==> config.mk <==
export PLATFORM = asap7
export DESIGN_NAME = usb_rx_pkt_ctrl
export DESIGN_NICKNAME = d
export VERILOG_FILES = /design/src/rtl/usb_rx_pkt_ctrl.sv
export SDC_FILE = /design/constraint.sdc
export NUM_CORES = 1
export LEC_CHECK = 0
export BUFFER_PORTS_ARGS = -buffer_cell BUFx2_ASAP7_75t_R
export CORE_ASPECT_RATIO = 1.5
export CORE_UTILIZATION = 35
export CORNER = TC
export CTS_BUF_LIST = BUFx4_ASAP7_75t_R BUFx8_ASAP7_75t_R
export DETAILED_ROUTE_END_ITERATION = 10
export SLEW_MARGIN = 20
export SYNTH_ARGS = -nofsm -noshare
export SYNTH_HDL_FRONTEND = slang
export SYNTH_SLANG_ARGS = --single-unit
==> constraint.sdc <==
# times in ps, capacitances in fF
create_clock -name clk -period 805 [get_ports clk]
set_input_delay 80.5 -clock clk [delete_from_list [all_inputs] [get_ports clk]]
set_output_delay 80.5 -clock clk [all_outputs]
set_load 2 [all_outputs]
==> src/rtl/usb_rx_pkt_ctrl.sv <==
// USB packet-level receive controller: PID check, packet classification, FIFO forwarding.
// Optional per-packet statistics counters are enabled with `define USB_RX_STATS_EN.
module usb_rx_pkt_ctrl #(
  parameter int unsigned MAX_DATA = 64
) (
  input  logic       clk,
  input  logic       rst,
  input  logic       rcving,
  input  logic       w_enable,
  input  logic [7:0] rcv_data,
  input  logic       r_error,
  input  logic       fifo_full,
  input  logic       pkt_ack,
  output logic       fifo_wr,
  output logic [7:0] fifo_wdata,
  output logic       fifo_flush,
  output logic       pkt_valid,
  output logic [2:0] pkt_type,
  output logic [6:0] rx_data_len,
  output logic       rx_active
`ifdef USB_RX_STATS_EN
  ,
  output logic [7:0] good_pkt_cnt,
  output logic [7:0] err_pkt_cnt,
  output logic [7:0] drop_pkt_cnt
`endif
);

  localparam logic [6:0] MaxCnt = 7'(MAX_DATA + 2);

  localparam logic [2:0] TyNone  = 3'd0;
  localparam logic [2:0] TyOut   = 3'd1;
  localparam logic [2:0] TyIn    = 3'd2;
  localparam logic [2:0] TyData0 = 3'd3;
  localparam logic [2:0] TyData1 = 3'd4;
  localparam logic [2:0] TyAck   = 3'd5;
  localparam logic [2:0] TyNak   = 3'd6;
  localparam logic [2:0] TyErr   = 3'd7;

  typedef enum logic [2:0] {
    StIdle, StPid, StToken, StHsk, StPayload, StErr, StDone
  } state_e;

  state_e     state_q, state_d;
  logic [6:0] cnt_q, cnt_d, cnt_inc;
  logic [2:0] kind_q, kind_d;
  logic       wrote_q, wrote_d;
  logic       armed_q, armed_d;
  logic       wr_d, flush_d;
  logic [7:0] wdata_d;
  logic [2:0] type_d;
  logic [6:0] len_d;
  logic       err, done_ok;

  assign cnt_inc = (cnt_q == 7'h7f) ? cnt_q : cnt_q + 7'd1;

  always_comb begin
    state_d = state_q;
    cnt_d   = cnt_q;
    kind_d  = kind_q;
    wrote_d = wrote_q;
    wr_d    = 1'b0;
    wdata_d = fifo_wdata;
    flush_d = 1'b0;
    type_d  = pkt_type;
    len_d   = rx_data_len;
    err     = 1'b0;
    done_ok = 1'b0;
    // A packet still in flight when DONE is acked must end before we re-arm.
    if (!rcving) begin
      armed_d = 1'b1;
    end else if (state_q == StDone && pkt_ack) begin
      armed_d = 1'b0;
    end else begin
      armed_d = armed_q;
    end

    unique case (state_q)
      StIdle: begin
        if (rcving && armed_q) begin
          state_d = StPid;
          cnt_d   = 7'd0;
          wrote_d = 1'b0;
        end
      end
      StPid: begin
        if (r_error) begin
          err = 1'b1;
        end else if (w_enable) begin
          if (rcv_data[7:4] != ~rcv_data[3:0]) begin
            err = 1'b1;
          end else begin
            case (rcv_data[3:0])
              4'h1:    begin kind_d = TyOut;   state_d = StToken;   end
              4'h9:    begin kind_d = TyIn;    state_d = StToken;   end
              4'h3:    begin kind_d = TyData0; state_d = StPayload; end
              4'hB:    begin kind_d = TyData1; state_d = StPayload; end
              4'h2:    begin kind_d = TyAck;   state_d = StHsk;     end
              4'hA:    begin kind_d = TyNak;   state_d = StHsk;     end
              default: err = 1'b1;
            endcase
          end
        end else if (!rcving) begin
          err = 1'b1;
        end
      end
      StToken: begin
        if (r_error) begin
          err = 1'b1;
        end else begin
          if (w_enable) cnt_d = cnt_inc;
          if (!rcving) begin
            if (cnt_d == 7'd2) done_ok = 1'b1;
            else               err     = 1'b1;
          end
        end
      end
      StHsk: begin
        if (r_error || w_enable) err = 1'b1;
        else if (!rcving)        done_ok = 1'b1;
      end
      StPayload: begin
        if (r_error) begin
          err = 1'b1;
        end else begin
          if (w_enable) begin
            if (fifo_full || cnt_q >= MaxCnt) begin
              err = 1'b1;
            end else begin
              wr_d    = 1'b1;
              wdata_d = rcv_data;
              wrote_d = 1'b1;
              cnt_d   = cnt_inc;
            end
          end
          // Overflow is caught per byte above, so only the lower bound remains.
          if (!err && !rcving) begin
            if (cnt_d >= 7'd2) done_ok = 1'b1;
            else               err     = 1'b1;
          end
        end
      end
      StErr: begin
        if (!rcving) state_d = StDone;
      end
      StDone: begin
        if (pkt_ack) begin
          state_d = StIdle;
          type_d  = TyNone;
          len_d   = 7'd0;
        end
      end
      default: state_d = StIdle;
    endcase

    if (err) begin
      state_d = rcving ? StErr : StDone;
      type_d  = TyErr;
      len_d   = 7'd0;
      flush_d = wrote_q;
    end
    if (done_ok) begin
      state_d = StDone;
      type_d  = kind_q;
      len_d   = (kind_q == TyData0 || kind_q == TyData1) ? cnt_d - 7'd2 : 7'd0;
    end
  end

  always_ff @(posedge clk) begin
    if (rst) begin
      state_q     <= StIdle;
      cnt_q       <= 7'd0;
      kind_q      <= TyNone;
      wrote_q     <= 1'b0;
      armed_q     <= 1'b1;
      fifo_wr     <= 1'b0;
      fifo_wdata  <= 8'h00;
      fifo_flush  <= 1'b0;
      pkt_valid   <= 1'b0;
      pkt_type    <= TyNone;
      rx_data_len <= 7'd0;
      rx_active   <= 1'b0;
    end else begin
      state_q     <= state_d;
      cnt_q       <= cnt_d;
      kind_q      <= kind_d;
      wrote_q     <= wrote_d;
      armed_q     <= armed_d;
      fifo_wr     <= wr_d;
      fifo_wdata  <= wdata_d;
      fifo_flush  <= flush_d;
      pkt_valid   <= (state_d == StDone);
      pkt_type    <= type_d;
      rx_data_len <= len_d;
      rx_active   <= (state_d == StPid) || (state_d == StToken) ||
                     (state_d == StPayload) || (state_d == StErr);
    end
  end

`ifdef USB_RX_STATS_EN
  logic rcving_q;
  logic done_entry;

  assign done_entry = (state_d == StDone) && (state_q != StDone);

  always_ff @(posedge clk) begin
    if (rst) begin
      rcving_q     <= 1'b0;
      good_pkt_cnt <= 8'h00;
      err_pkt_cnt  <= 8'h00;
      drop_pkt_cnt <= 8'h00;
    end else begin
      rcving_q <= rcving;
      if (done_entry && type_d != TyErr && good_pkt_cnt != 8'hff) begin
        good_pkt_cnt <= good_pkt_cnt + 8'd1;
      end
      if (done_entry && type_d == TyErr && err_pkt_cnt != 8'hff) begin
        err_pkt_cnt <= err_pkt_cnt + 8'd1;
      end
      if (state_q == StDone && rcving && !rcving_q && drop_pkt_cnt != 8'hff) begin
        drop_pkt_cnt <= drop_pkt_cnt + 8'd1;
      end
    end
  end
`endif

endmodule

==> asap7_excerpts/config.mk <==
# From asap7/config.mk (excerpt)
# A value set with ?= is a default, which the design's own settings replace.
export DONT_USE_CELLS          = *x1p*_ASAP7* *xp*_ASAP7*
export DONT_USE_CELLS          += SDF* ICG*
export IO_PLACER_H             ?= M4
export IO_PLACER_V             ?= M5
export PLACE_DENSITY ?= 0.60
export MIN_ROUTING_LAYER       ?= M2
export MIN_CLK_ROUTING_LAYER   ?= M4
export MAX_ROUTING_LAYER       ?= M7
==> asap7_excerpts/tech.lef <==
# From asap7/lef/asap7_tech_1x_201209.lef (excerpt)
LAYER M2
  TYPE ROUTING ;
  DIRECTION HORIZONTAL ;
  WIDTH 0.018 ;
  PITCH 0.045 0.036 ;
END M2
LAYER M3
  TYPE ROUTING ;
  DIRECTION VERTICAL ;
  PITCH 0.036 ;
  WIDTH 0.018 ;
END M3
LAYER M4
  TYPE ROUTING ;
  DIRECTION HORIZONTAL ;
  PITCH 0.048 ;
  WIDTH 0.024 ;
END M4
LAYER M5
  TYPE ROUTING ;
  DIRECTION VERTICAL ;
  PITCH 0.048 ;
  WIDTH 0.024 ;
END M5
LAYER M6
  TYPE ROUTING ;
  DIRECTION HORIZONTAL ;
  PITCH 0.064 ;
  WIDTH 0.032 ;
END M6
LAYER M7
  TYPE ROUTING ;
  DIRECTION VERTICAL ;
  PITCH 0.064 ;
  WIDTH 0.032 ;
  TYPE ROUTING ;
  DIRECTION VERTICAL ;
END M7
# From asap7/lef/asap7sc7p5t_28_R_1x_220121a.lef (excerpt)
SITE asap7sc7p5t
  CLASS CORE ;
  SIZE 0.054 BY 0.270 ;
END asap7sc7p5t
==> asap7_excerpts/setRC.tcl <==
# From asap7/setRC.tcl (excerpt)
# kohm/um and fF/um, for estimates until the routed wires are extracted.
set_layer_rc -layer M2 -resistance 4.62311E-02 -capacitance 1.84542E-01
set_layer_rc -layer M3 -resistance 3.63251E-02 -capacitance 1.53955E-01
set_layer_rc -layer M4 -resistance 2.03083E-02 -capacitance 1.89434E-01
set_layer_rc -layer M5 -resistance 1.93005E-02 -capacitance 1.71593E-01
set_layer_rc -layer M6 -resistance 1.18619E-02 -capacitance 1.76146E-01
set_layer_rc -layer M7 -resistance 1.25311E-02 -capacitance 1.47030E-01
set_wire_rc -signal -resistance 3.23151E-02 -capacitance 1.73323E-01
set_wire_rc -clock -resistance 5.13971E-02 -capacitance 1.44549E-01
==> asap7_excerpts/cells.lib <==
/* Excerpt of the cell library that the flow read, with its values unchanged. Cells: for some kinds
   of gate, the type with the most instances after synthesis. It also covers part of the worst setup
   path after layout. Some of that path's arcs have their delay table, with only the index points
   near the path's slews and loads. Units and nominal conditions, the same in each file, are given
   once. Everything else is left out. */
/* asap7/lib/NLDM/asap7sc7p5t_AO_RVT_TT_nldm_211120.lib.gz */
library (asap7sc7p5t_AO_RVT_TT_nldm_211120) {
  delay_model : table_lookup;
  capacitive_load_unit (1,ff);
  leakage_power_unit : "1pW";
  time_unit : "1ps";
  voltage_unit : "1V";
  nom_temperature : 25;
  nom_voltage : 0.7;
  operating_conditions (PVT_0P7V_25C) {
    process : 1;
    temperature : 25;
    voltage : 0.7;
  }
  lu_table_template (delay_template_7x7_x1) {
    variable_1 : input_net_transition;
    variable_2 : total_output_net_capacitance;
  }
  cell (AO21x1_ASAP7_75t_R) {
    area : 0.08748;
    leakage_power () {
      value : 121.333;
    }
    pin (Y) {
      direction : output;
      function : "(A1 * A2) + (B)";
      timing () {
        related_pin : "A2";
        timing_sense : positive_unate;
        timing_type : combinational;
        cell_fall (delay_template_7x7_x1) {
          index_1 ("40, 80, 160");
          index_2 ("1.44, 2.88");
          values ( \
            "31.4172, 36.8163", \
            "38.3814, 43.853", \
            "48.0888, 53.7249" \
          );
        }
      }
    }
    pin (A1) {
      direction : input;
      capacitance : 0.556025;
      rise_capacitance : 0.556025;
      fall_capacitance : 0.547479;
    }
    pin (A2) {
      direction : input;
      capacitance : 0.57002;
      rise_capacitance : 0.57002;
      fall_capacitance : 0.56961;
    }
    pin (B) {
      direction : input;
      capacitance : 0.570737;
      rise_capacitance : 0.56451;
      fall_capacitance : 0.570737;
    }
  }
}
/* asap7/lib/NLDM/asap7sc7p5t_INVBUF_RVT_TT_nldm_220122.lib.gz */
library (asap7sc7p5t_INVBUF_RVT_TT_nldm_211120) {
  cell (INVx1_ASAP7_75t_R) {
    area : 0.04374;
    leakage_power () {
      value : 51.1588;
    }
    pin (Y) {
      direction : output;
      function : "!A";
    }
    pin (A) {
      direction : input;
      capacitance : 0.619928;
      rise_capacitance : 0.619928;
      fall_capacitance : 0.619647;
    }
  }
}
/* asap7/lib/NLDM/asap7sc7p5t_OA_RVT_TT_nldm_211120.lib.gz */
library (asap7sc7p5t_OA_RVT_TT_nldm_211120) {
  lu_table_template (delay_template_7x7_x1) {
    variable_1 : input_net_transition;
    variable_2 : total_output_net_capacitance;
  }
  cell (OAI21x1_ASAP7_75t_R) {
    area : 0.11664;
    pin (Y) {
      direction : output;
      function : "(!A1 * !A2) + (!B)";
      timing () {
        related_pin : "A2";
        timing_sense : negative_unate;
        timing_type : combinational;
        cell_fall (delay_template_7x7_x1) {
          index_1 ("20, 40");
          index_2 ("0.72, 1.44");
          values ( \
            "11.1191, 13.4981", \
            "14.0621, 16.9359" \
          );
        }
      }
    }
    pin (A1) {
      direction : input;
      capacitance : 1.1124;
      rise_capacitance : 1.1124;
      fall_capacitance : 1.09705;
    }
    pin (A2) {
      direction : input;
      capacitance : 0.952497;
      rise_capacitance : 0.952497;
      fall_capacitance : 0.952422;
    }
    pin (B) {
      direction : input;
      capacitance : 1.25069;
      rise_capacitance : 1.24855;
      fall_capacitance : 1.25069;
    }
  }
}
/* asap7/lib/NLDM/asap7sc7p5t_SEQ_RVT_TT_nldm_220123.lib */
library (asap7sc7p5t_SEQ_RVT_TT_nldm_220123) {
  lu_table_template (delay_template_7x7) {
    variable_1 : input_net_transition;
    variable_2 : total_output_net_capacitance;
  }
  cell (DFFHQNx1_ASAP7_75t_R) {
    area : 0.2916;
    leakage_power () {
      value : 229.737;
    }
    pin (QN) {
      direction : output;
      function : "IQN";
      timing () {
        related_pin : "CLK";
        timing_sense : non_unate;
        timing_type : rising_edge;
        cell_rise (delay_template_7x7) {
          index_1 ("10, 20, 40");
          index_2 ("2.88, 5.76, 11.52, 23.04");
          values ( \
            "61.4278, 74.7336, 98.3684, 144.016", \
            "64.6866, 77.9935, 101.628, 147.28", \
            "70.0953, 83.3979, 107.046, 152.682" \
          );
        }
      }
    }
    pin (CLK) {
      direction : input;
      capacitance : 0.474736;
      rise_capacitance : 0.474467;
      fall_capacitance : 0.474736;
    }
    pin (D) {
      direction : input;
      capacitance : 0.558822;
      rise_capacitance : 0.558822;
      fall_capacitance : 0.555706;
    }
    ff (IQN,IQNN) {
      clocked_on : "CLK";
      next_state : "!D";
    }
  }
}
/* asap7/lib/NLDM/asap7sc7p5t_SIMPLE_RVT_TT_nldm_211120.lib.gz */
library (asap7sc7p5t_SIMPLE_RVT_TT_nldm_211120) {
  lu_table_template (delay_template_7x7_x1) {
    variable_1 : input_net_transition;
    variable_2 : total_output_net_capacitance;
  }
  cell (NAND3x1_ASAP7_75t_R) {
    area : 0.16038;
    pin (Y) {
      direction : output;
      function : "(!A) + (!B) + (!C)";
      timing () {
        related_pin : "A";
        timing_sense : negative_unate;
        timing_type : combinational;
        cell_rise (delay_template_7x7_x1) {
          index_1 ("20, 40");
          index_2 ("0.72, 1.44, 2.88");
          values ( \
            "14.7133, 18.0417, 23.9237", \
            "19.5648, 24.0707, 31.2752" \
          );
        }
      }
    }
    pin (A) {
      direction : input;
      capacitance : 1.29358;
      rise_capacitance : 1.29249;
      fall_capacitance : 1.29358;
    }
    pin (B) {
      direction : input;
      capacitance : 1.26033;
      rise_capacitance : 1.26033;
      fall_capacitance : 1.20717;
    }
    pin (C) {
      direction : input;
      capacitance : 1.208;
      rise_capacitance : 1.208;
      fall_capacitance : 1.14982;
    }
  }
  cell (NOR2x1_ASAP7_75t_R) {
    area : 0.08748;
    leakage_power () {
      value : 82.0628;
    }
    pin (Y) {
      direction : output;
      function : "(!A * !B)";
    }
    pin (A) {
      direction : input;
      capacitance : 1.00136;
      rise_capacitance : 0.963743;
      fall_capacitance : 1.00136;
    }
    pin (B) {
      direction : input;
      capacitance : 1.01718;
      rise_capacitance : 1.01718;
      fall_capacitance : 1.01471;
    }
  }
  cell (OR4x1_ASAP7_75t_R) {
    area : 0.10206;
    pin (Y) {
      direction : output;
      function : "(A) + (B) + (C) + (D)";
      timing () {
        related_pin : "D";
        timing_sense : positive_unate;
        timing_type : combinational;
        cell_fall (delay_template_7x7_x1) {
          index_1 ("20, 40, 80");
          index_2 ("5.76, 11.52, 23.04, 46.08");
          values ( \
            "61.2706, 80.98, 118.685, 193.412", \
            "64.6341, 84.3385, 122.039, 196.768", \
            "70.0989, 89.9795, 127.712, 202.461" \
          );
        }
      }
    }
    pin (A) {
      direction : input;
      capacitance : 0.596175;
      rise_capacitance : 0.596175;
      fall_capacitance : 0.592498;
    }
    pin (B) {
      direction : input;
      capacitance : 0.551855;
      rise_capacitance : 0.541074;
      fall_capacitance : 0.551855;
    }
    pin (C) {
      direction : input;
      capacitance : 0.547777;
      rise_capacitance : 0.537029;
      fall_capacitance : 0.547777;
    }
    pin (D) {
      direction : input;
      capacitance : 0.567232;
      rise_capacitance : 0.554792;
      fall_capacitance : 0.567232;
    }
  }
}
# Yosys cells after proc, flatten, opt, wreduce, memory -nomap -nowiden
# Cells that the tools add are included.
[op_classes]
bitwise_logic = 8
n_eq_ne = 26
n_addsub = 2
magnitude_cmp = 2
n_reduce_logical = 28
n_mux = 64
[ops]
columns = ["operator", "n"]
rows = [
  ["$mux 7", 16],
  ["$mux 3", 12],
  ["$mux 1", 28],
  ["$eq 3x3->1 const B", 7],
  ["$pmux 7 s3", 1],
  ["$pmux 3 s6", 1],
  ["$pmux 3 s5", 1],
  ["$eq 3x2->1 const B", 4],
  ["$eq 4x4->1 const B", 3],
  ["$reduce_and 5->1", 2],
  ["$reduce_or 2->1", 5],
  ["$pmux 3 s3", 1],
  ["$eq 4x2->1 const B", 2],
  ["$ne 2x2->1 const B", 4],
  ["$add 7x1->7 const B", 1],
  ["$eq 7x2->1 const B", 1],
  ["$eq 7x7->1 const B", 1],
  ["$ge 7x2->1 const B", 1],
  ["$ge 7x7->1 const B", 1],
  ["$not 1->1", 7],
  ["$sub 7x2->7 const B", 1],
  ["$eq 3x1->1 const B", 2],
  ["$logic_or 1x1->1", 6],
  ["$reduce_bool 3->1", 2],
  ["other kinds (17)", 20],
]
[totals]
in_bits = 15
register_bits = 37
out_inout_bits = 22

# Logic depth before layout (Yosys ltp)
[logic_depth]
ltp_word = 17
depth_mapped = 11
depth_no_buf = 8

# Worst setup path after synthesis
# No wires, ideal clock.
[synth_timing]
path_kind = "reg2reg"
startpoint = "reg cnt_q[0]"
endpoint = "reg rx_data_len[6]"
n_path_buf = 1
arrival_ps = 372.5
stages_incl_launch_ff = 10
setup_slack_ps = 412.1
period_less_slack_ps = 392.9
setup_ps = 20.3
cell_sequence = "DFFHQNx1 BUFx12f OR3x1 OR4x1 OA211x2 OR5x1 AO221x1 OAI21x1 AND3x1 AO32x2"
[synth_between]
elab_chain_cells = 13
[synth_rtl]
columns = ["item", "line", "source"]
rows = [
  ["start, declared", "45", "logic [6:0] cnt_q, cnt_d, cnt_inc;"],
  ["start signal, assigned", "185", "cnt_q <= cnt_d;"],
  ["$add 7x1->7, or another cell as far along", "55", "assign cnt_inc = (cnt_q == 7'h7f) ? cnt_q : cnt_q + 7'd1;"],
  ["$mux 7 / $logic_or 1x1->1 (equally long branches)", "55, 127", ""],
  ["$mux 7 / $mux 1 (equally long branches)", "127", "if (fifo_full || cnt_q >= MaxCnt) begin"],
  ["$mux 7 / $mux 1 (equally long branches)", "126", "if (w_enable) begin"],
  ["$mux 7 / $mux 1 (equally long branches)", "123", "if (r_error) begin"],
  ["$mux 7 / $mux 1 (equally long branches)", "78", "unique case (state_q)"],
  ["$ge 7x2->1 / $logic_not 1->1 (equally long branches)", "138, 137", ""],
  ["$mux 1 / $logic_and 1x1->1 (equally long branches)", "138, 137", ""],
  ["$mux 1", "137", "if (!err && !rcving) begin"],
  ["$mux 1", "123", ""],
  ["$pmux 1 s4 / $pmux 1 s3 (equally long branches)", "78", ""],
  ["$reduce_bool 3->1 (no line) / $mux 7 (equally long branches)", "--", ""],
  ["$reduce_and 2->1 (no line) / $mux 7 (equally long branches)", "--", ""],
  ["end signal, assigned", "194", "rx_data_len <= len_d;"],
  ["end, declared", "19", "output logic [6:0] rx_data_len,"],
]
# Several ways; a longest one is shown, not always the timed one. The select of a mux whose other input is x is not followed.
# A chain may end at the register's enable or synchronous reset.

# Worst setup path after layout
[layout_timing]
startpoint = "reg cnt_q[4]"
endpoint = "reg rx_data_len[6]"
# Same word-level chain as after synthesis.

# Use of the excerpt's cells after synthesis
[synth_cells_by_type]
columns = ["cell", "n", "area_um2"]
rows = [
  ["INVx1", 48, 2.100],
  ["DFFHQNx1", 37, 10.789],
  ["AO21x1", 31, 2.712],
  ["NOR2x1", 24, 2.100],
  ["OR4x1", 13, 1.327],
  ["OAI21x1", 5, 0.583],
  ["NAND3x1", 2, 0.321],
  ["other types (27)", 181, 19.537],
  ["all cells", 341, 39.468],
]

# Cell delays on the worst setup path of the routed design
# With extracted wires. A load is pins plus wire; the timer also models wire resistance, so a delay can differ from the table's value at that load.
[layout_path_start]
path_kind = "reg2reg"
launch_clock_arrival_ps = 56.7
[layout_arcs]
columns = ["cell", "pins", "edge_in_out", "input_wire_delay_ps", "input_slew_ps", "load_cap_fF", "cell_delay_ps"]
rows = [
  ["DFFHQNx1", "CLK to QN", "rise to rise", 0.0, 25.1, 10.60, 98.8],
  ["AND5x1", "D to Y", "rise to rise", 1.2, 106.0, 2.82, 61.3],
  ["OAI21x1", "A2 to Y", "rise to fall", 0.2, 35.5, 1.29, 15.6],
  ["OR4x1", "D to Y", "fall to fall", 0.1, 22.5, 17.54, 96.6],
  ["AO21x1", "A2 to Y", "fall to fall", 2.5, 137.2, 1.73, 46.4],
  ["AND4x1", "B to Y", "fall to fall", 0.1, 19.4, 4.78, 33.4],
  ["NAND3x1", "A to Y", "fall to rise", 0.4, 37.3, 1.65, 24.2],
  ["XOR2x2", "B to Y", "rise to fall", 0.1, 27.1, 0.55, 29.2],
  ["AO32x2", "B1 to Y", "fall to fall", 0.0, 9.0, 0.67, 34.3],
]
[layout_capture]
arrival_ps = 501.1
required_ps = 857.9
setup_slack_ps = 356.8

==> impl_metrics.prom <==
# TYPE chip_impl_metric gauge
chip_impl_metric{name="die_height",unit="um"} 15.0
chip_impl_metric{name="slowest_delay",unit="ps"} 99
chip_impl_metric{name="syn_to_final_growth",unit="%"} 11.0
chip_impl_metric{name="cts_repair_resize_count",unit=""} 0
chip_impl_metric{name="clock_power_share",unit=""} 0.187
chip_impl_metric{name="antenna_cells",unit=""} 0
chip_impl_info{name="series_of_cell_instances_along_the_critical_path",value="AND5x1 -> OAI21x1 -> OR4x1 -> AO21x1 -> AND4x1 -> NAND3x1 -> XOR2x2 -> AO32x2"} 1
chip_impl_metric{name="post-place-ws",unit="ps"} 359
chip_impl_metric{name="drc",unit=""} 0
chip_impl_info{name="final_cell_mix",value="INVx1_ASAP7_75t_R, DFFHQNx1_ASAP7_75t_R, BUFx2_ASAP7_75t_R"} 1
chip_impl_metric{name="finalMaxSlewViolations",unit=""} 0
chip_impl_metric{name="gp_routability_congestion",unit=""} 0.583
chip_impl_metric{name="regToRegSetupSlack",unit="ps"} 357
chip_impl_metric{name="drt_first_pass_iters",unit=""} 3
chip_impl_metric{name="grt_pass1_wl",unit="um"} 1350
chip_impl_info{name="tritoncts_clock_tree",value="built"} 1
chip_impl_info{name="kind_of_start_point_of_the_critical_path",value="flop"} 1
chip_impl_metric{name="p_per_area",unit="nW/um2"} 4990
chip_impl_info{name="critical_path.reg2reg.startpoint",value="cnt_q[4]"} 1
chip_impl_metric{name="drt-total-wl",unit="um"} 851
chip_impl_info{name="critPathTopFamily",value="simple AND/OR/NAND/NOR gates"} 1
chip_impl_metric{name="number_of_ports_placed_on_the_die_boundary",unit=""} 37
chip_impl_metric{name="final_min_period_over_clock_period",unit=""} 0.557
chip_impl_metric{name="avgViaCountPerCell",unit=""} 6.59
chip_impl_metric{name="fillCellCount",unit=""} 597
chip_impl_metric{name="critPathRequiredTime",unit="ps"} 858
chip_impl_metric{name="final-instance-count-excl-fill",unit=""} 456
chip_impl_metric{name="grt_pass1_vias",unit=""} 2898
chip_impl_metric{name="pwr-share-comb",unit=""} 0.470
chip_impl_metric{name="synth_seq_area_share",unit=""} 0.273
chip_impl_metric{name="cts_buffer_depth",unit=""} 2
chip_impl_metric{name="post-route-worst-setup-slack",unit="ps"} 357
chip_impl_info{name="hp-start",value="rcv_data[4]"} 1
chip_impl_metric{name="ys_async_sr_fraction",unit=""} 0
chip_impl_metric{name="net_sw_power",unit="W"} 0.0000845
chip_impl_metric{name="globalRouteTotalUtil",unit=""} 0.0658
chip_impl_info{name="grt_setup_unrepaired",value="false"} 1
chip_impl_metric{name="drt-initial-drc-count",unit=""} 40
chip_impl_metric{name="peakVddDrop",unit="V"} 0.000995
chip_impl_metric{name="numPlacedInstances",unit=""} 448
chip_impl_info{name="cp-end-kind",value="flop"} 1
chip_impl_metric{name="max_clock_freq",unit="GHz"} 2.23
chip_impl_metric{name="synth_seq_cells",unit=""} 37
chip_impl_metric{name="yosys.area_share.xor_xnor",unit=""} 0.0406
chip_impl_metric{name="syn_area_per_cell",unit="um2"} 0.116
chip_impl_metric{name="die-area",unit="um2"} 160
chip_impl_metric{name="worst-slew-pin-transition",unit="ps"} 170
chip_impl_metric{name="cp_data_arrival_time",unit="ps"} 501
chip_impl_metric{name="clk_pin_slew",unit="ps"} 25
chip_impl_metric{name="max_cap_violations",unit=""} 0
chip_impl_metric{name="final.min_clock_period",unit="ps"} 448
chip_impl_metric{name="post_synthesis_compound_gate_area_fraction",unit=""} 0.273
chip_impl_metric{name="rows",unit=""} 47
chip_impl_info{name="timing.rr.end",value="rx_data_len[6]"} 1
chip_impl_metric{name="cts-htree-levels",unit=""} 2
chip_impl_metric{name="place.port_buffers",unit=""} 36
chip_impl_metric{name="clk_latency",unit="ps"} 57
chip_impl_metric{name="layout-drive-gt1-share",unit=""} 0.312
chip_impl_metric{name="netSwitchingFraction",unit=""} 0.386
chip_impl_metric{name="whs_path_depth",unit=""} 2
chip_impl_metric{name="clock_skew",unit="ps"} 3.33
chip_impl_metric{name="post_synth_inst_count",unit=""} 341
chip_impl_info{name="layout.cells.most_common",value="INVx1_ASAP7_75t_R"} 1
chip_impl_metric{name="global_route.overflow_total",unit=""} 0
chip_impl_metric{name="synthSimpleGateAreaFrac",unit=""} 0.308
chip_impl_metric{name="finalNetCount",unit=""} 376
chip_impl_metric{name="p_seq_frac",unit=""} 0.344
chip_impl_info{name="status",value="completed"} 1
chip_impl_metric{name="p_leak",unit="nW"} 38.9
chip_impl_metric{name="reg2regPathDepth",unit=""} 8
chip_impl_metric{name="timing.final.hold_violations",unit=""} 0
chip_impl_info{name="crit_slowest_cell",value="DFFHQNx1_ASAP7_75t_R"} 1
chip_impl_metric{name="cts_made_buffers",unit=""} 5
chip_impl_metric{name="worstPathMaxFanout",unit=""} 20
chip_impl_metric{name="floorplan.core_area",unit="um2"} 110
chip_impl_metric{name="routed_wire_length_per_instance",unit="um"} 1.87
chip_impl_info{name="timing.setup.critical_path_class",value="flop to flop"} 1
chip_impl_metric{name="setup_total_negative_slack",unit="ps"} 0
chip_impl_metric{name="worstPathBufferInverterCount",unit=""} 0
chip_impl_metric{name="intPower",unit="W"} 0.000134
chip_impl_info{name="predominant_post_synthesis_flop_cell",value="DFFHQNx1_ASAP7_75t_R"} 1
chip_impl_metric{name="synth-adder-area-share",unit=""} 0
chip_impl_metric{name="chipWidth",unit="um"} 10.7
chip_impl_metric{name="maximum_number_of_pins_on_one_net_before_global_route_repair",unit=""} 22
chip_impl_metric{name="initial_utilization",unit=""} 0.360
chip_impl_metric{name="synth.yosys.warnings",unit=""} 1
chip_impl_metric{name="postCtsSetupBuffers",unit=""} 0
chip_impl_info{name="root_buffer",value="BUFx4_ASAP7_75t_R"} 1
chip_impl_metric{name="synth.distinct_cells",unit=""} 34
chip_impl_metric{name="ant_nets",unit=""} 0
chip_impl_metric{name="vias",unit=""} 3004
chip_impl_metric{name="setup_viol",unit=""} 0
chip_impl_info{name="synth_comb_area_leader",value="simple AND/OR/NAND/NOR gates"} 1
chip_impl_info{name="min-delay-path-class",value="input pin to flop"} 1
chip_impl_metric{name="syn_nets",unit=""} 356
chip_impl_metric{name="cts.hold.buffers_added",unit=""} 0
chip_impl_info{name="whs_endpoint",value="fifo_wdata[4]"} 1
chip_impl_metric{name="relSlewSlack",unit=""} 0.469
chip_impl_metric{name="synth.cell_area",unit="um2"} 39.5
chip_impl_metric{name="hpwl",unit="um"} 666
chip_impl_metric{name="clock_sink_count",unit=""} 37
==> state kept, by name (all words and copies together), names as in the netlist <==
signal,flops
cnt_q,7
fifo_wr,1
rx_active,1
fifo_wdata,8
fifo_flush,1
pkt_valid,1
rx_data_len,7
pkt_type,3
wrote_q,1
state_q,3
armed_q,1
kind_q,3
==> cells in the mapped netlist (all sizes together), types with 3 or more instances <==
| library cell | number | share of area |
|---|---|---|
| OR4 | 13 | 0.034 |
| AND5 | 7 | 0.021 |
| AO31 | 5 | 0.030 |
| OA21 | 19 | 0.049 |
| OA211 | 17 | 0.050 |
| AND2 | 11 | 0.024 |
| NOR2 | 24 | 0.053 |
| AND3 | 15 | 0.033 |
| OR3 | 11 | 0.024 |
| BUF | 23 | 0.051 |
| XNOR2 | 3 | 0.012 |
| OR2 | 3 | 0.0066 |
| AO21 | 31 | 0.069 |
| DFFHQN | 37 | 0.27 |
| XOR2 | 7 | 0.028 |
| OAI21 | 5 | 0.015 |
| INV | 49 | 0.055 |
| AOI21 | 6 | 0.018 |
| AOI22 | 3 | 0.011 |
| NAND2 | 23 | 0.051 |
| AND4 | 15 | 0.039 |
==> worst reg2reg max path, stage by stage (launching register included) <==
cell and delay, ps:
DFFHQNx1_ASAP7_75t_R 99, AND5x1_ASAP7_75t_R 62, OAI21x1_ASAP7_75t_R 16, OR4x1_ASAP7_75t_R 97, AO21x1_ASAP7_75t_R 49, AND4x1_ASAP7_75t_R 33, NAND3x1_ASAP7_75t_R 25, XOR2x2_ASAP7_75t_R 29
AO32x2_ASAP7_75t_R 34
==> metrics by stage <==
stage	utilization	hold WS (ps)	instance area [um2]	power (W)
after CTS	0.400	54.2	43.8	0.000219
after detailed placement	0.391	65.3	42.8	0.000180
after global placement	0.391	65.9	42.8	0.000180
after floorplan	-	58.4	39.5	0.000167
after global routing	0.400	51.9	43.8	0.000226
final	0.400	54.9	43.8	0.000219
==> worst max path at each step <==
stage | startpoint | end | slack (ps) | cells after the start
floorplan | cnt_q[0] | rx_data_len[6] | 412 | 9
global placement | cnt_q[4] | rx_data_len[6] | 362 | 8
detailed placement | cnt_q[4] | rx_data_len[6] | 359 | 8
CTS | cnt_q[4] | rx_data_len[6] | 357 | 8
global route | cnt_q[4] | rx_data_len[6] | 344 | 8
finish | cnt_q[4] | rx_data_len[6] | 357 | 8
==> cell type report <==
type / count / area [um2] / area share
tap: 94 / 2.74 / 0.0626
clock inverter: 1 / 0.117 / 0.00266
sequential: 37 / 10.8 / 0.246
clock buffer: 7 / 0.860 / 0.0196
inverter: 49 / 2.16 / 0.0493
timing repair buffer: 36 / 2.62 / 0.0599
multi-input combinational: 232 / 24.5 / 0.560
==> logic make-up (layout without fill, tap and decap cells) <==
logic type	count (synthesis)	after routing
AND/OR/NAND/NOR	128	128
flip-flops	37	37
buffers and inverters	72	93
AO/OA/AOI/OAI	94	94
XOR/XNOR	10	10
==> power groups by stage <==
stage               Combinational (W)  Clock (W)  Sequential [W]
CTS                          0.000103  0.0000414       0.0000750
detailed placement           0.000102          0       0.0000775
global route                 0.000107  0.0000431       0.0000757
finish                       0.000103  0.0000408       0.0000751
floorplan                   0.0000953          0       0.0000714
global placement             0.000102          0       0.0000774
==> routing by layer <==
metal  track usage  vias to the layer above  routed length [um]
M2           0.120                     1609                 283
M4          0.0164                       28                  53
M5          0.0207                        0                  27
M1               -                     1234                   -
M6               0                        0                   0
M7               0                        -                   0
M3           0.157                      133                 487
(Power assumes the default switching activity.)
